--- src/rtl/bit_serializer.sv ---
// Parallel-to-serial converter with a one-word holding buffer feeding a bit-strobed
// downstream consumer; back-to-back words stream without gaps when hold is pre-filled.
module bit_serializer #(
    parameter int unsigned WIDTH     = 8,
    parameter bit          MSB_FIRST = 1'b1
) (
    input  logic             clk,
    input  logic             rst,
    input  logic [WIDTH-1:0] din,
    input  logic             din_valid,
    output logic             din_ready,
    input  logic             enable,
    output logic             x,
    output logic             x_valid,
    output logic             word_done
);

    localparam int unsigned CNT_W = (WIDTH > 2) ? $clog2(WIDTH) : 1;
    localparam logic [CNT_W-1:0] LAST_CNT = CNT_W'(WIDTH - 1);

    typedef enum logic {
        IDLE  = 1'b0,
        SHIFT = 1'b1
    } state_e;

    state_e             state_q, state_d;
    logic [WIDTH-1:0]   hold_q, hold_d;
    logic               hold_full_q, hold_full_d;
    logic [WIDTH-1:0]   shreg_q, shreg_d;
    logic [CNT_W-1:0]   cnt_q, cnt_d;

    logic last_bit;
    logic load;
    logic accept;
    logic advance;

    assign last_bit = (state_q == SHIFT) && enable && (cnt_q == LAST_CNT);
    assign advance  = (state_q == SHIFT) && enable && (cnt_q != LAST_CNT);
    assign load     = hold_full_q && ((state_q == IDLE) || last_bit);
    assign accept   = din_valid && !hold_full_q;

    // FSM state register
    always_ff @(posedge clk or negedge rst) begin
        if (!rst) begin
            state_q <= IDLE;
        end else begin
            state_q <= state_d;
        end
    end

    // FSM next-state logic
    always_comb begin
        state_d = state_q;
        case (state_q)
            IDLE:    if (load) state_d = SHIFT;
            SHIFT:   if (last_bit && !load) state_d = IDLE;
            default: state_d = IDLE;
        endcase
    end

    // FSM outputs; the serial bit is taken from whichever end the shifter drains from
    always_comb begin
        x_valid   = (state_q == SHIFT);
        x         = 1'b0;
        if (x_valid) begin
            x = MSB_FIRST ? shreg_q[WIDTH-1] : shreg_q[0];
        end
        word_done = x_valid && enable && (cnt_q == LAST_CNT);
        din_ready = !hold_full_q;
    end

    // Holding register, shifter and bit counter next-state
    always_comb begin
        hold_d      = hold_q;
        hold_full_d = hold_full_q;
        shreg_d     = shreg_q;
        cnt_d       = cnt_q;
        if (accept) begin
            hold_d      = din;
            hold_full_d = 1'b1;
        end else if (load) begin
            hold_full_d = 1'b0;
        end
        if (load) begin
            shreg_d = hold_q;
            cnt_d   = '0;
        end else if (advance) begin
            shreg_d = MSB_FIRST ? {shreg_q[WIDTH-2:0], 1'b0} : {1'b0, shreg_q[WIDTH-1:1]};
            cnt_d   = cnt_q + CNT_W'(1);
        end else if (last_bit) begin
            shreg_d = '0;
            cnt_d   = '0;
        end
    end

    always_ff @(posedge clk or negedge rst) begin
        if (!rst) begin
            hold_q      <= '0;
            hold_full_q <= 1'b0;
            shreg_q     <= '0;
            cnt_q       <= '0;
        end else begin
            hold_q      <= hold_d;
            hold_full_q <= hold_full_d;
            shreg_q     <= shreg_d;
            cnt_q       <= cnt_d;
        end
    end

endmodule

--- config.mk ---
export PLATFORM = asap7
export DESIGN_NAME = bit_serializer
export DESIGN_NICKNAME = d
export VERILOG_FILES = /design/src/rtl/bit_serializer.sv
export SDC_FILE = /design/constraint.sdc
export NUM_CORES = 1
export LEC_CHECK = 0
export BUFFER_PORTS_ARGS = -buffer_cell BUFx2_ASAP7_75t_R
export CAP_MARGIN = 20
export CORE_MARGIN = 1.5
export CORE_UTILIZATION = 55
export CORNER = WC
export DETAILED_ROUTE_END_ITERATION = 10
export PLACE_DENSITY = 0.79
export SLEW_MARGIN = 40
export SYNTH_ARGS = -nofsm -noshare
export SYNTH_HDL_FRONTEND = slang
export SYNTH_SLANG_ARGS = --single-unit
export TNS_END_PERCENT = 100
--- constraint.sdc ---
# times in ps, capacitances in fF
create_clock -name clk -period 400 [get_ports clk]
set_input_delay 0 -clock clk [delete_from_list [all_inputs] [get_ports clk]]
set_output_delay 0 -clock clk [all_outputs]
set_load 1 [all_outputs]
==> impl_table.tex, run 1 <==
\begin{tabular}{lr}
\hline
Metric & Value \\
\hline
\multicolumn{2}{l}{\textbf{Routing}} \\
Number of design-rule violations left by the first detailed-router iteration & 45 \\
Per-cell via count in the routed design & 5.77 \\
Remaining design rule violation count & 0 \\
Detailed-router iteration count before antenna repair & 4 \\
Total wire length & 292 um \\
Residual antenna-violating net count after detailed routing & 0 \\
Average wire per standard cell & 1.52 um \\
Via total after detailed routing & 1107 \\
\multicolumn{2}{l}{\textbf{Critical path}} \\
Maximum single-stage delay on the critical path & 119 ps \\
Largest fanout on the critical path & 7 \\
Family of cells with the greatest summed delay on the critical path & flip-flops \\
Req. time, crit path & 445 ps \\
Worst setup EP type & flip-flop \\
Crit path buf inv count & 0 \\
Critical setup path kind & flip-flop to flip-flop \\
FF-to-FF Start & cnt\_q[0] \\
Sequence of cells on the critical path & OR3x1 > OAI21x1 > AND2x4 > AO222x2 \\
Launching element type of the critical path & flip-flop \\
Launch point of the worst path & cnt\_q[0] \\
Crit path DAT & 385 ps \\
Slowest-stage cell, CP & DFFASRHQNx1\_ASAP7\_75t\_R \\
\multicolumn{2}{l}{\textbf{Placed design}} \\
Worst setup slack before clock tree synthesis & 69.0 ps \\
Detail Placement HPWL & 194 um \\
Number of port buffers & 15 \\
RePlAce Congestion & 0.516 \\
\multicolumn{2}{l}{\textbf{Clock tree}} \\
TritonCTS clock tree & done \\
Number of buffers created by CTS & 3 \\
Clock slew seen by the registers of the worst setup and hold paths & 55 ps \\
Number of clock sinks seen by CTS & 21 \\
Clock latency at the later pin of the worst-skew pair & 69 ps \\
Buffers from clock root to sink, at most & 2 \\
Resized Gates After CTS & 0 \\
H-tree lvl count & 1 \\
Cell at the root of the clock tree & BUFx2\_ASAP7\_75t\_R \\
\multicolumn{2}{l}{\textbf{Floorplanning}} \\
\# rows & 18 \\
Total core area & 24.4 um2 \\
Die span in x & 8.06 um \\
Die boundary height & 8.06 um \\
Initial core utilization & 57.7\% \\
Top-level I/O count & 16 \\
Die outline area & 65.0 um2 \\
\multicolumn{2}{l}{\textbf{Timing}} \\
Max\_slew headroom & 59.1\% \\
Hold Violations, Final & 0 \\
Final period utilization & 85.2\% \\
Final setup violation count & 0 \\
Final critical delay including setup and external delays & 341 ps \\
Setup repair after global routing missed its margin & no \\
Timing-limited maximum frequency & 2.93 GHz \\
Least setup slack across all paths after layout & 59.2 ps \\
Worst slew pin tran & 131 ps \\
Final max-slew violation count & 0 \\
Sum Neg Setup Slack & 0 ps \\
Setup Skew & 6.08 ps \\
\multicolumn{2}{l}{\textbf{Power}} \\
Worst vdd rail ir drop & 4.25 mV \\
Power density normalized to cell area & 10100 mW/mm2 \\
Static Leak & 181 nW \\
\multicolumn{2}{l}{\textbf{Global route}} \\
Maximum number of pins on one net before global-route repair & 22 \\
Via count of the first global-routing pass & 973 \\
Overall fraction of global-route tracks in use & 5.49\% \\
Wire length of the first global-routing pass & 457 um \\
Total gr overflow & 0 \\
\multicolumn{2}{l}{\textbf{Yosys}} \\
Complex-gate fraction of the synthesized area & 19.8\% \\
Adder-cell share of the synthesized area & 0\% \\
Library cell with the largest summed area after synthesis & DFFASRHQNx1\_ASAP7\_75t\_R \\
Flop and latch count out of synthesis & 21 \\
Biggest area contributors in the synthesized netlist & DFFASRHQNx1\_ASAP7\_75t\_R (57\%), AO222x2\_ASAP7\_75t\_R (8.7\%), AND3x1\_ASAP7\_75t\_R (6.2\%), AO21x1\_ASAP7\_75t\_R (6.2\%), INVx1\_ASAP7\_75t\_R (6.2\%) \\
Number of standard cells after synthesis & 91 \\
Main combinational cell family by area after synthesis & compound AO/OA/AOI/OAI gates \\
Synth cell types & 18 \\
Share of the synthesized area in the top cell type & 56.5\% \\
Netlist area before placement & 14.1 um2 \\
Total number of yosys warnings & 1 \\
Xor/xnor cell area share of the yosys netlist & 1.14\% \\
Asr flop ratio synth & 100\% \\
Syn avg cell area & 0.155 um2 \\
Area share of and/or/nand/nor cells after synthesis & 13.3\% \\
Most used flip-flop cell after synthesis & DFFASRHQNx1\_ASAP7\_75t\_R \\
Most numerous cell in the Yosys netlist & DFFASRHQNx1\_ASAP7\_75t\_R \\
Sequential share of the synthesized area & 56.5\% \\
Top cell types by occurrence after synthesis & DFFASRHQNx1\_ASAP7\_75t\_R (21), INVx1\_ASAP7\_75t\_R (20), AND3x1\_ASAP7\_75t\_R (10), AO21x1\_ASAP7\_75t\_R (10), AO222x2\_ASAP7\_75t\_R (7) \\
\multicolumn{2}{l}{\textbf{Run status}} \\
Result of the run & finished clean \\
\multicolumn{2}{l}{\textbf{Cells and area}} \\
Share of post-route cells with drive strength above 1 & 39.7\% \\
Post-layout nets & 169 \\
Ant diodes & 0 \\
Area growth from synthesis to final layout & 37.9\% \\
\multicolumn{2}{l}{\textbf{Job}} \\
Max capacitance violation total & 0 \\
\multicolumn{2}{l}{\textbf{Hold path}} \\
Worst min-delay path category & primary input to asynchronous set/reset pin \\
\hline
\end{tabular}
[final timing paths]
path	endpoint	slack, ps	depth (start not counted)
max in group asynchronous	hold_q[3]	356	4
setup reg to reg	shreg_q[7]	59	4
hold / removal	cnt_q[1]	6	4
hold reg to reg	shreg_q[0]	100	2
setup / recovery	shreg_q[7]	59	4
min in group clk	cnt_q[0]	13	4
[power by group]
| group | switching, W | leakage [nW] | internal [W] |
|---|---|---|---|
| registers | 0.0000111 | 47.3 | 0.0000770 |
| clock network | 0.0000147 | 7.07 | 0.0000143 |
| logic | 0.0000383 | 126 | 0.0000399 |
| total | 0.0000641 | 181 | 0.000131 |
[what timing repair did]
action                                 CTS  global route
setup endpoints to repair                0             0
endpoints found under the hold margin   33             0
setup buffers                            0             0
hold buffers                            29             0
[kinds of logic (layout without fill, tap and decap cells)]
| kind of cell | after synthesis | after routing |
|---|---|---|
| other cells | 1 | 21 |
| xor+xnor | 1 | 1 |
| buf+inv | 25 | 70 |
| simple gates | 20 | 20 |
| compound gates | 23 | 23 |
| flops | 21 | 21 |
[worst register-to-register path: cells and delay by family (launching register included)]
| kind | cells | stage delay [ps] |
|---|---|---|
| flip-flops | 1 | 119 |
| AO/OA/AOI/OAI | 2 | 83 |
| AND/OR/NAND/NOR | 2 | 114 |
[stage by stage]
step / std cells / hold WS (ps) / cell area (um2) / util (%) / total power, W
2_1_floorplan: 111 / -28.2 / 15.0 / - / 0.000149
5_1_grt: 192 / 11.3 / 19.4 / 79.6 / 0.000201
3_3_place_gp: 159 / 26.8 / 16.9 / 69.2 / 0.000159
4_1_cts: 192 / 6.01 / 19.4 / 79.6 / 0.000194
3_5_place_dp: 159 / 27.2 / 16.9 / 69.2 / 0.000161
6_report: 192 / 5.70 / 19.4 / 79.6 / 0.000195
[cells in the final DEF (no fill, tap or decap), drive strengths merged]
| cell | Yosys | layout |
|---|---|---|
| AO32 | 2 | 2 |
| OR3 | 3 | 3 |
| BUF | 4 | 49 |
| TIEHI | 1 | 21 |
| INV | 21 | 21 |
| AND2 | 2 | 2 |
| AND3 | 10 | 10 |
| NOR2 | 2 | 2 |
| DFFASRHQN | 21 | 21 |
| OAI21 | 3 | 3 |
| NAND2 | 3 | 3 |
| XNOR2 | 1 | 1 |
| AO222 | 7 | 7 |
| AO21 | 10 | 10 |
| OA21 | 1 | 1 |
[final cells by class]
class | count | area [um2]
tap | 36 | 1.05
timing repair buffer | 45 | 3.28
multi-input combinational | 44 | 4.81
fill | 103 | 4.99
tie | 21 | 0.919
clock buffer | 4 | 0.423
sequential | 21 | 7.96
inverter | 21 | 0.977
[registers in the layout (all words and copies together) (netlist names)]
register	count
cnt_q	3
hold_q	8
hold_full_q	1
x_valid	1
shreg_q	8
[metal layers]
layer / routed length [um] / up-vias / global-route usage [%]
M7: 0 / - / 0
M6: 0 / 0 / 0
M5: 8 / 0 / 1.83
M4: 33 / 10 / 1.92
M3: 155 / 80 / 11.7
M2: 95 / 601 / 11.2
M1: - / 416 / -
No activity file was read; power rests on OpenSTA's default activity.
==> inputs of run 2 (changes only) <==
- CORE_ASPECT_RATIO: not set -> 0.7
==> run 2 against run 1 <==
Sequential power grew 0.9%. Routed wire length down 6.2%. Critical endpoint unchanged. Largest power group unchanged. Cell count shrank 4.2%. Die area is 0.75% higher. Clock-buffer cell count unchanged. Final area is 2.3% lower. Critical path type unchanged. Non-clock buffer count shrank 2. Core utilization is 1.4 points lower.
==> impl_table.tex, run 2 (synthesized netlist as in run 1, its figures left out) <==
\begin{tabular}{lr}
\hline
Metric & Value \\
\hline
\multicolumn{2}{l}{\textbf{Timing}} \\
Worst slew pin tran & 138 ps \\
Final critical delay including setup and external delays & 336 ps \\
Final period utilization & 83.9\% \\
Max\_slew headroom & 56.8\% \\
Final setup violation count & 0 \\
Hold Violations, Final & 0 \\
Setup repair after global routing missed its margin & no \\
Timing-limited maximum frequency & 2.98 GHz \\
Sum Neg Setup Slack & 0 ps \\
Final max-slew violation count & 0 \\
Setup Skew & 6.70 ps \\
\multicolumn{2}{l}{\textbf{Clock tree}} \\
Clock latency at the later pin of the worst-skew pair & 69 ps \\
Number of buffers created by CTS & 3 \\
Buffers from clock root to sink, at most & 2 \\
Cell at the root of the clock tree & BUFx2\_ASAP7\_75t\_R \\
TritonCTS clock tree & done \\
Number of clock sinks seen by CTS & 21 \\
H-tree lvl count & 1 \\
Clock slew seen by the registers of the worst setup and hold paths & 52 ps \\
\multicolumn{2}{l}{\textbf{Critical path}} \\
Launching element type of the critical path & flip-flop \\
Req. time, crit path & 443 ps \\
Largest fanout on the critical path & 7 \\
FF-to-FF End & shreg\_q[7] \\
Crit path DAT & 379 ps \\
Critical setup path kind & flip-flop to flip-flop \\
R2r setup slk & 64 ps \\
Worst setup EP type & flip-flop \\
Cells on worst reg2reg path & 4 \\
FF-to-FF Start & cnt\_q[0] \\
\multicolumn{2}{l}{\textbf{Global route}} \\
Maximum number of pins on one net before global-route repair & 22 \\
Total gr overflow & 0 \\
Overall fraction of global-route tracks in use & 5.65\% \\
Wire length of the first global-routing pass & 458 um \\
Via count of the first global-routing pass & 1019 \\
\multicolumn{2}{l}{\textbf{Hold path}} \\
Hold worst-path end & hold\_full\_q \\
Worst min-delay path category & primary input to flip-flop \\
Hold path startpoint & din\_valid \\
Number of cells on the worst hold path & 3 \\
\multicolumn{2}{l}{\textbf{Power}} \\
Power density normalized to cell area & 9840 mW/mm2 \\
Worst vdd rail ir drop & 2.53 mV \\
Static Leak & 175 nW \\
\multicolumn{2}{l}{\textbf{Floorplanning}} \\
Total core area & 24.3 um2 \\
Die outline area & 65.5 um2 \\
Initial core utilization & 58.0\% \\
\# rows & 15 \\
Die boundary height & 7.23 um \\
Top-level I/O count & 16 \\
Die span in x & 9.05 um \\
\multicolumn{2}{l}{\textbf{Routing}} \\
Remaining design rule violation count & 0 \\
Average wire per standard cell & 1.49 um \\
Total wire length & 274 um \\
M3 Routed Length & 133 um \\
Residual antenna-violating net count after detailed routing & 0 \\
Number of design-rule violations left by the first detailed-router iteration & 36 \\
Wire length on M2 & 93 um \\
Total M4 wirelength after detailed routing & 33 um \\
Via total after detailed routing & 1079 \\
Top metal layer carrying routed signals & M5 \\
Per-cell via count in the routed design & 5.86 \\
Detailed-router iteration count before antenna repair & 2 \\
\multicolumn{2}{l}{\textbf{Placed design}} \\
RePlAce Congestion & 0.487 \\
Instance area after placement & 16.7 um2 \\
Detail Placement HPWL & 182 um \\
Number of port buffers & 15 \\
\multicolumn{2}{l}{\textbf{Cells and area}} \\
Largest registers ranked by flip-flop count & hold\_q: 8 flops, shreg\_q: 8 flops, cnt\_q: 3 flops \\
Ant diodes & 0 \\
Area growth from synthesis to final layout & 34.7\% \\
Share of post-route cells with drive strength above 1 & 39.0\% \\
Post-layout nets & 167 \\
Leading cell type in the layout, fill and taps excluded & BUFx2\_ASAP7\_75t\_R \\
Fin area & 19.0 um2 \\
Leading cell types in the layout, fill and taps excluded & BUFx2\_ASAP7\_75t\_R (47), DFFASRHQNx1\_ASAP7\_75t\_R (21), TIEHIx1\_ASAP7\_75t\_R (21), INVx1\_ASAP7\_75t\_R (20) \\
\multicolumn{2}{l}{\textbf{Run status}} \\
Result of the run & finished clean \\
\multicolumn{2}{l}{\textbf{Job}} \\
Max capacitance violation total & 0 \\
\hline
\end{tabular}
## run 2: cell types whose count changed in the layout (fill, tap and decap cells not counted), sizes merged
cell | before | now
BUF | 49 | 47
## run 2: routing by layer
layer | vias to the layer above | global-route usage [%]
M1 | 412 | -
M2 | 572 | 12.0
M3 | 82 | 11.0
M6 | 0 | 0
M7 | - | 0
M4 | 13 | 2.56
M5 | 0 | 2.23
## run 2: stage by stage
stage          std cells  utilization (%)  hold WS (ps)  setup WS, ps  total power [W]
6_report             184             78.1          10.7          64.4         0.000187
3_5_place_dp         153             68.8          29.1          73.7         0.000161
5_1_grt              184             78.1          10.4          55.1         0.000193
3_3_place_gp         153             68.8          27.4          78.0         0.000160
2_1_floorplan        111                -         -28.2          82.2         0.000149
4_1_cts              184             78.1          8.81          66.7         0.000186
## run 2: cell type report
class	instances	area [um2]
clock buffers	4	0.292
fillers	122	5.31
inverters	21	0.977
multi-input cells	44	4.81
flip-flops and latches	21	7.96
well taps	30	0.875
tie cells	21	0.919
repair buffers	43	3.13
## run 2: power breakdown
group	internal, W	switching (W)	leakage, nW
combinational	0.0000398	0.0000360	124
clock	0.00000793	0.0000138	3.77
sequential	0.0000770	0.0000119	47.3
total	0.000125	0.0000617	175
## run 2: worst max-delay path by stage
stage          cells past startpoint    endpoint  slack [ps]      from
2_1_floorplan                      5  shreg_q[0]          82   x_valid
3_3_place_gp                       4  shreg_q[4]          78  cnt_q[0]
3_5_place_dp                       4  shreg_q[7]          74  cnt_q[0]
4_1_cts                            4  shreg_q[7]          67  cnt_q[0]
5_1_grt                            4  shreg_q[5]          55  cnt_q[0]
6_report                           4  shreg_q[7]          64  cnt_q[0]
## run 2: what timing repair did
action | CTS | global route
gates resized for setup | 0 | 0
hold buffers | 27 | 0
endpoints found under the hold margin | 32 | 0
setup buffers | 0 | 0
## run 2: critical path, stage by stage, from the launching register on
cell	delay, ps
DFFASRHQNx1_ASAP7_75t_R	116
OR3x1_ASAP7_75t_R	66
OAI21x1_ASAP7_75t_R	41
AND2x4_ASAP7_75t_R	46
AO222x2_ASAP7_75t_R	40
==> inputs of run 3 (changes only) <==
- ABC_AREA: not set -> 1
- CORE_UTILIZATION: 55 -> 57
- PLACE_DENSITY: 0.79 -> 0.8
- clock period: 400 -> 320 ps (I/O delays scaled with it)
==> run 3 against run 2 <==
Synthesized cell count is 23% higher. Maximum frequency is 8.4% higher. Cell count is 21% higher. Critical endpoint is now shreg_q[1]. Highest routed layer unchanged. Die area is 8.2% higher. Sequential power is 8.2% higher.
==> impl_table.tex, run 3 <==
\begin{tabular}{lr}
\hline
Metric & Value \\
\hline
\multicolumn{2}{l}{\textbf{Cells and area}} \\
Post-layout nets & 203 \\
Ant diodes & 0 \\
Largest registers ranked by flip-flop count & hold\_q: 8 flops, shreg\_q: 8 flops, cnt\_q: 3 flops \\
Sequential cell area & 7.96 um2 \\
Leading cell type in the layout, fill and taps excluded & BUFx2\_ASAP7\_75t\_R \\
Area growth from synthesis to final layout & 36.1\% \\
Total area of multi-input combinational cells & 7.07 um2 \\
Leading cell types in the layout, fill and taps excluded & BUFx2\_ASAP7\_75t\_R (54), DFFASRHQNx1\_ASAP7\_75t\_R (21), TIEHIx1\_ASAP7\_75t\_R (21), INVx1\_ASAP7\_75t\_R (20), AOI21x1\_ASAP7\_75t\_R (14) \\
Share of post-route cells with drive strength above 1 & 40.5\% \\
Fin area & 22.5 um2 \\
Filler cell count in the final layout & 117 \\
\multicolumn{2}{l}{\textbf{Yosys}} \\
Area share of and/or/nand/nor cells after synthesis & 21.3\% \\
Number of standard cells after synthesis & 112 \\
Most used flip-flop cell after synthesis & DFFASRHQNx1\_ASAP7\_75t\_R \\
Complex-gate fraction of the synthesized area & 19.3\% \\
Total number of yosys warnings & 1 \\
Netlist area before placement & 16.5 um2 \\
Biggest area contributors in the synthesized netlist & DFFASRHQNx1\_ASAP7\_75t\_R (48\%), AOI21x1\_ASAP7\_75t\_R (9.9\%), NAND3x1\_ASAP7\_75t\_R (6.8\%), AO21x1\_ASAP7\_75t\_R (6.4\%), INVx1\_ASAP7\_75t\_R (5.6\%) \\
Asr flop ratio synth & 100\% \\
Main combinational cell family by area after synthesis & simple AND/OR/NAND/NOR gates \\
Adder-cell share of the synthesized area & 0\% \\
Syn avg cell area & 0.147 um2 \\
Sequential share of the synthesized area & 48.2\% \\
Top cell types by occurrence after synthesis & DFFASRHQNx1\_ASAP7\_75t\_R (21), INVx1\_ASAP7\_75t\_R (21), AOI21x1\_ASAP7\_75t\_R (14), AO21x1\_ASAP7\_75t\_R (12) \\
Flop and latch count out of synthesis & 21 \\
Library cell with the largest summed area after synthesis & DFFASRHQNx1\_ASAP7\_75t\_R \\
Synth cell types & 21 \\
Share of the synthesized area in the top cell type & 48.2\% \\
Xor/xnor cell area share of the yosys netlist & 0.971\% \\
\multicolumn{2}{l}{\textbf{Run status}} \\
Result of the run & finished clean \\
\multicolumn{2}{l}{\textbf{Floorplanning}} \\
Die boundary height & 7.50 um \\
Total core area & 27.5 um2 \\
Top-level I/O count & 16 \\
\# rows & 16 \\
Die span in x & 9.43 um \\
Initial core utilization & 60.0\% \\
Die outline area & 70.8 um2 \\
\multicolumn{2}{l}{\textbf{Power}} \\
Worst vdd rail ir drop & 2.77 mV \\
Sequential fraction of design power & 41.1\% \\
Static Leak & 220 nW \\
Internal power contribution & 0.000148 W \\
Comb power frac & 47.2\% \\
Net switching power & 0.0000861 W \\
Power density normalized to cell area & 10400 mW/mm2 \\
Clock Power Share & 11.7\% \\
Switching power share of the total & 36.8\% \\
\multicolumn{2}{l}{\textbf{Clock tree}} \\
Buffers from clock root to sink, at most & 2 \\
TritonCTS clock tree & done \\
Clock slew seen by the registers of the worst setup and hold paths & 55 ps \\
Clock latency at the later pin of the worst-skew pair & 70 ps \\
Number of buffers created by CTS & 3 \\
Number of clock sinks seen by CTS & 21 \\
H-tree lvl count & 1 \\
Cell at the root of the clock tree & BUFx2\_ASAP7\_75t\_R \\
\multicolumn{2}{l}{\textbf{Critical path}} \\
Worst setup EP type & flip-flop \\
Critical setup path kind & flip-flop to flip-flop \\
R2r setup slk & 10 ps \\
Sequence of cells on the critical path & INVx4 > NAND2x2 > INVx1 > AND2x4 > AOI21x1 > AOI21x1 \\
Slowest-stage cell, CP & DFFASRHQNx1\_ASAP7\_75t\_R \\
Cells on worst reg2reg path & 6 \\
Launching element type of the critical path & flip-flop \\
Largest fanout on the critical path & 7 \\
FF-to-FF End & shreg\_q[1] \\
Maximum single-stage delay on the critical path & 119 ps \\
Cell occurring most often along the worst timing path & AOI21x1\_ASAP7\_75t\_R \\
Crit path DAT & 354 ps \\
Req. time, crit path & 365 ps \\
FF-to-FF Start & x\_valid \\
\multicolumn{2}{l}{\textbf{Timing}} \\
Final setup violation count & 0 \\
Worst slew pin tran & 143 ps \\
Max\_slew headroom & 55.4\% \\
Hold Violations, Final & 0 \\
Least setup slack across all paths after layout & 10.4 ps \\
Final max-slew violation count & 0 \\
Setup Skew & 8.18 ps \\
Final critical delay including setup and external delays & 310 ps \\
Final period utilization & 96.7\% \\
Timing-limited maximum frequency & 3.23 GHz \\
\multicolumn{2}{l}{\textbf{Routing}} \\
Total wire length & 328 um \\
Via total after detailed routing & 1275 \\
Average wire per standard cell & 1.48 um \\
Detailed-router iteration count before antenna repair & 3 \\
Number of design-rule violations left by the first detailed-router iteration & 19 \\
Residual antenna-violating net count after detailed routing & 0 \\
Per-cell via count in the routed design & 5.74 \\
Remaining design rule violation count & 0 \\
\multicolumn{2}{l}{\textbf{Global route}} \\
Wire length of the first global-routing pass & 539 um \\
Overall fraction of global-route tracks in use & 5.90\% \\
Maximum number of pins on one net before global-route repair & 22 \\
Total gr overflow & 0 \\
Via count of the first global-routing pass & 1191 \\
\multicolumn{2}{l}{\textbf{Placed design}} \\
RePlAce Congestion & 0.490 \\
Number of port buffers & 15 \\
Worst setup slack before clock tree synthesis & -9.34 ps \\
Instance area after placement & 19.5 um2 \\
Detail Placement HPWL & 193 um \\
\multicolumn{2}{l}{\textbf{Job}} \\
Max capacitance violation total & 0 \\
\multicolumn{2}{l}{\textbf{Hold path}} \\
Worst min-delay path category & primary input to asynchronous set/reset pin \\
\hline
\end{tabular}
[run 3: changes by cell type in the layout (fill, tap and decap cells not counted), moves of 3 or more]
cell                 before  now
OR3x1_ASAP7_75t_R         3    0
AND2x2_ASAP7_75t_R        1    8
NAND3x1_ASAP7_75t_R       0    7
NOR2x1_ASAP7_75t_R        2    5
BUFx2_ASAP7_75t_R        47   54
AO222x2_ASAP7_75t_R       7    0
BUFx3_ASAP7_75t_R         0    4
AOI21x1_ASAP7_75t_R       0   14
[run 3: layout make-up]
type	count	share of cell area [%]
timing repair buffer	56	19.1
sequential	21	35.4
multi-input combinational	66	31.5
tie	21	4.09
tap	32	4.15
inverter	22	4.54
clock buffer	4	1.30
[run 3: worst max path at each step]
stage,start,end,slack (ps),depth (start not counted)
final,x_valid,shreg_q[1],10,6
after global routing,x_valid,shreg_q[1],-0.03,6
after CTS,x_valid,shreg_q[5],2,6
after detailed placement,x_valid,shreg_q[2],-9,5
after global placement,x_valid,shreg_q[2],-3,5
after floorplan,x_valid,shreg_q[7],0.4,7
[run 3: cells by family (layout without fill, tap and decap cells)]
group                     Yosys count  in the layout
other                               1             21
and+or+nand+nor                    33             33
buffers and inverters              26             82
xor gates and xnor gates            1              1
DFF                                21             21
AOI/OAI and AO/OA                  30             32
[run 3: worst max-delay path, delay by kind of cell, from the launching register on]
| kind | cells | cell delay (ps) |
|---|---|---|
| compound gates | 2 | 39 |
| buf+inv | 2 | 57 |
| flops | 1 | 119 |
| simple gates | 2 | 70 |
[run 3: repair_timing]
action | in CTS | in global routing
resized for setup | 0 | 2
setup endpoints to repair | 10 | 16
hold buffers | 28 | 0
pin swaps | 0 | 1
setup buffers | 0 | 5
gates cloned | 1 | 1
endpoints found under the hold margin | 31 | 0
[run 3: routing by layer]
layer	GRT usage, %	up-vias	wire length (um)
M2	11.9	697	112
M7	0	-	0
M4	2.33	10	37
M3	12.5	74	169
M6	0	0	0
M5	1.89	0	9
M1	-	494	-
[run 3: power by group through the flow]
stage	Sequential (W)	Combinational, W	Clock (W)
after CTS	0.0000972	0.000103	0.0000279
after global placement	0.0000981	0.0000948	0
after floorplan	0.0000977	0.0000781	0
after global routing	0.0000972	0.000116	0.0000290
final	0.0000962	0.000110	0.0000274
after detailed placement	0.0000985	0.0000965	0
[run 3: metrics by stage]
step                util [%]  TNS (ps)  total power, W  instances  hold WS [ps]
CTS                     79.8         0        0.000228        216          3.91
detailed placement      71.0     -67.4        0.000195        183          29.5
global placement        71.0     -16.2        0.000193        183          28.3
finish                  81.7         0        0.000234        222          7.49
global route            81.7   -0.0332        0.000242        222          8.31
floorplan                  -         0        0.000176        132         -28.2
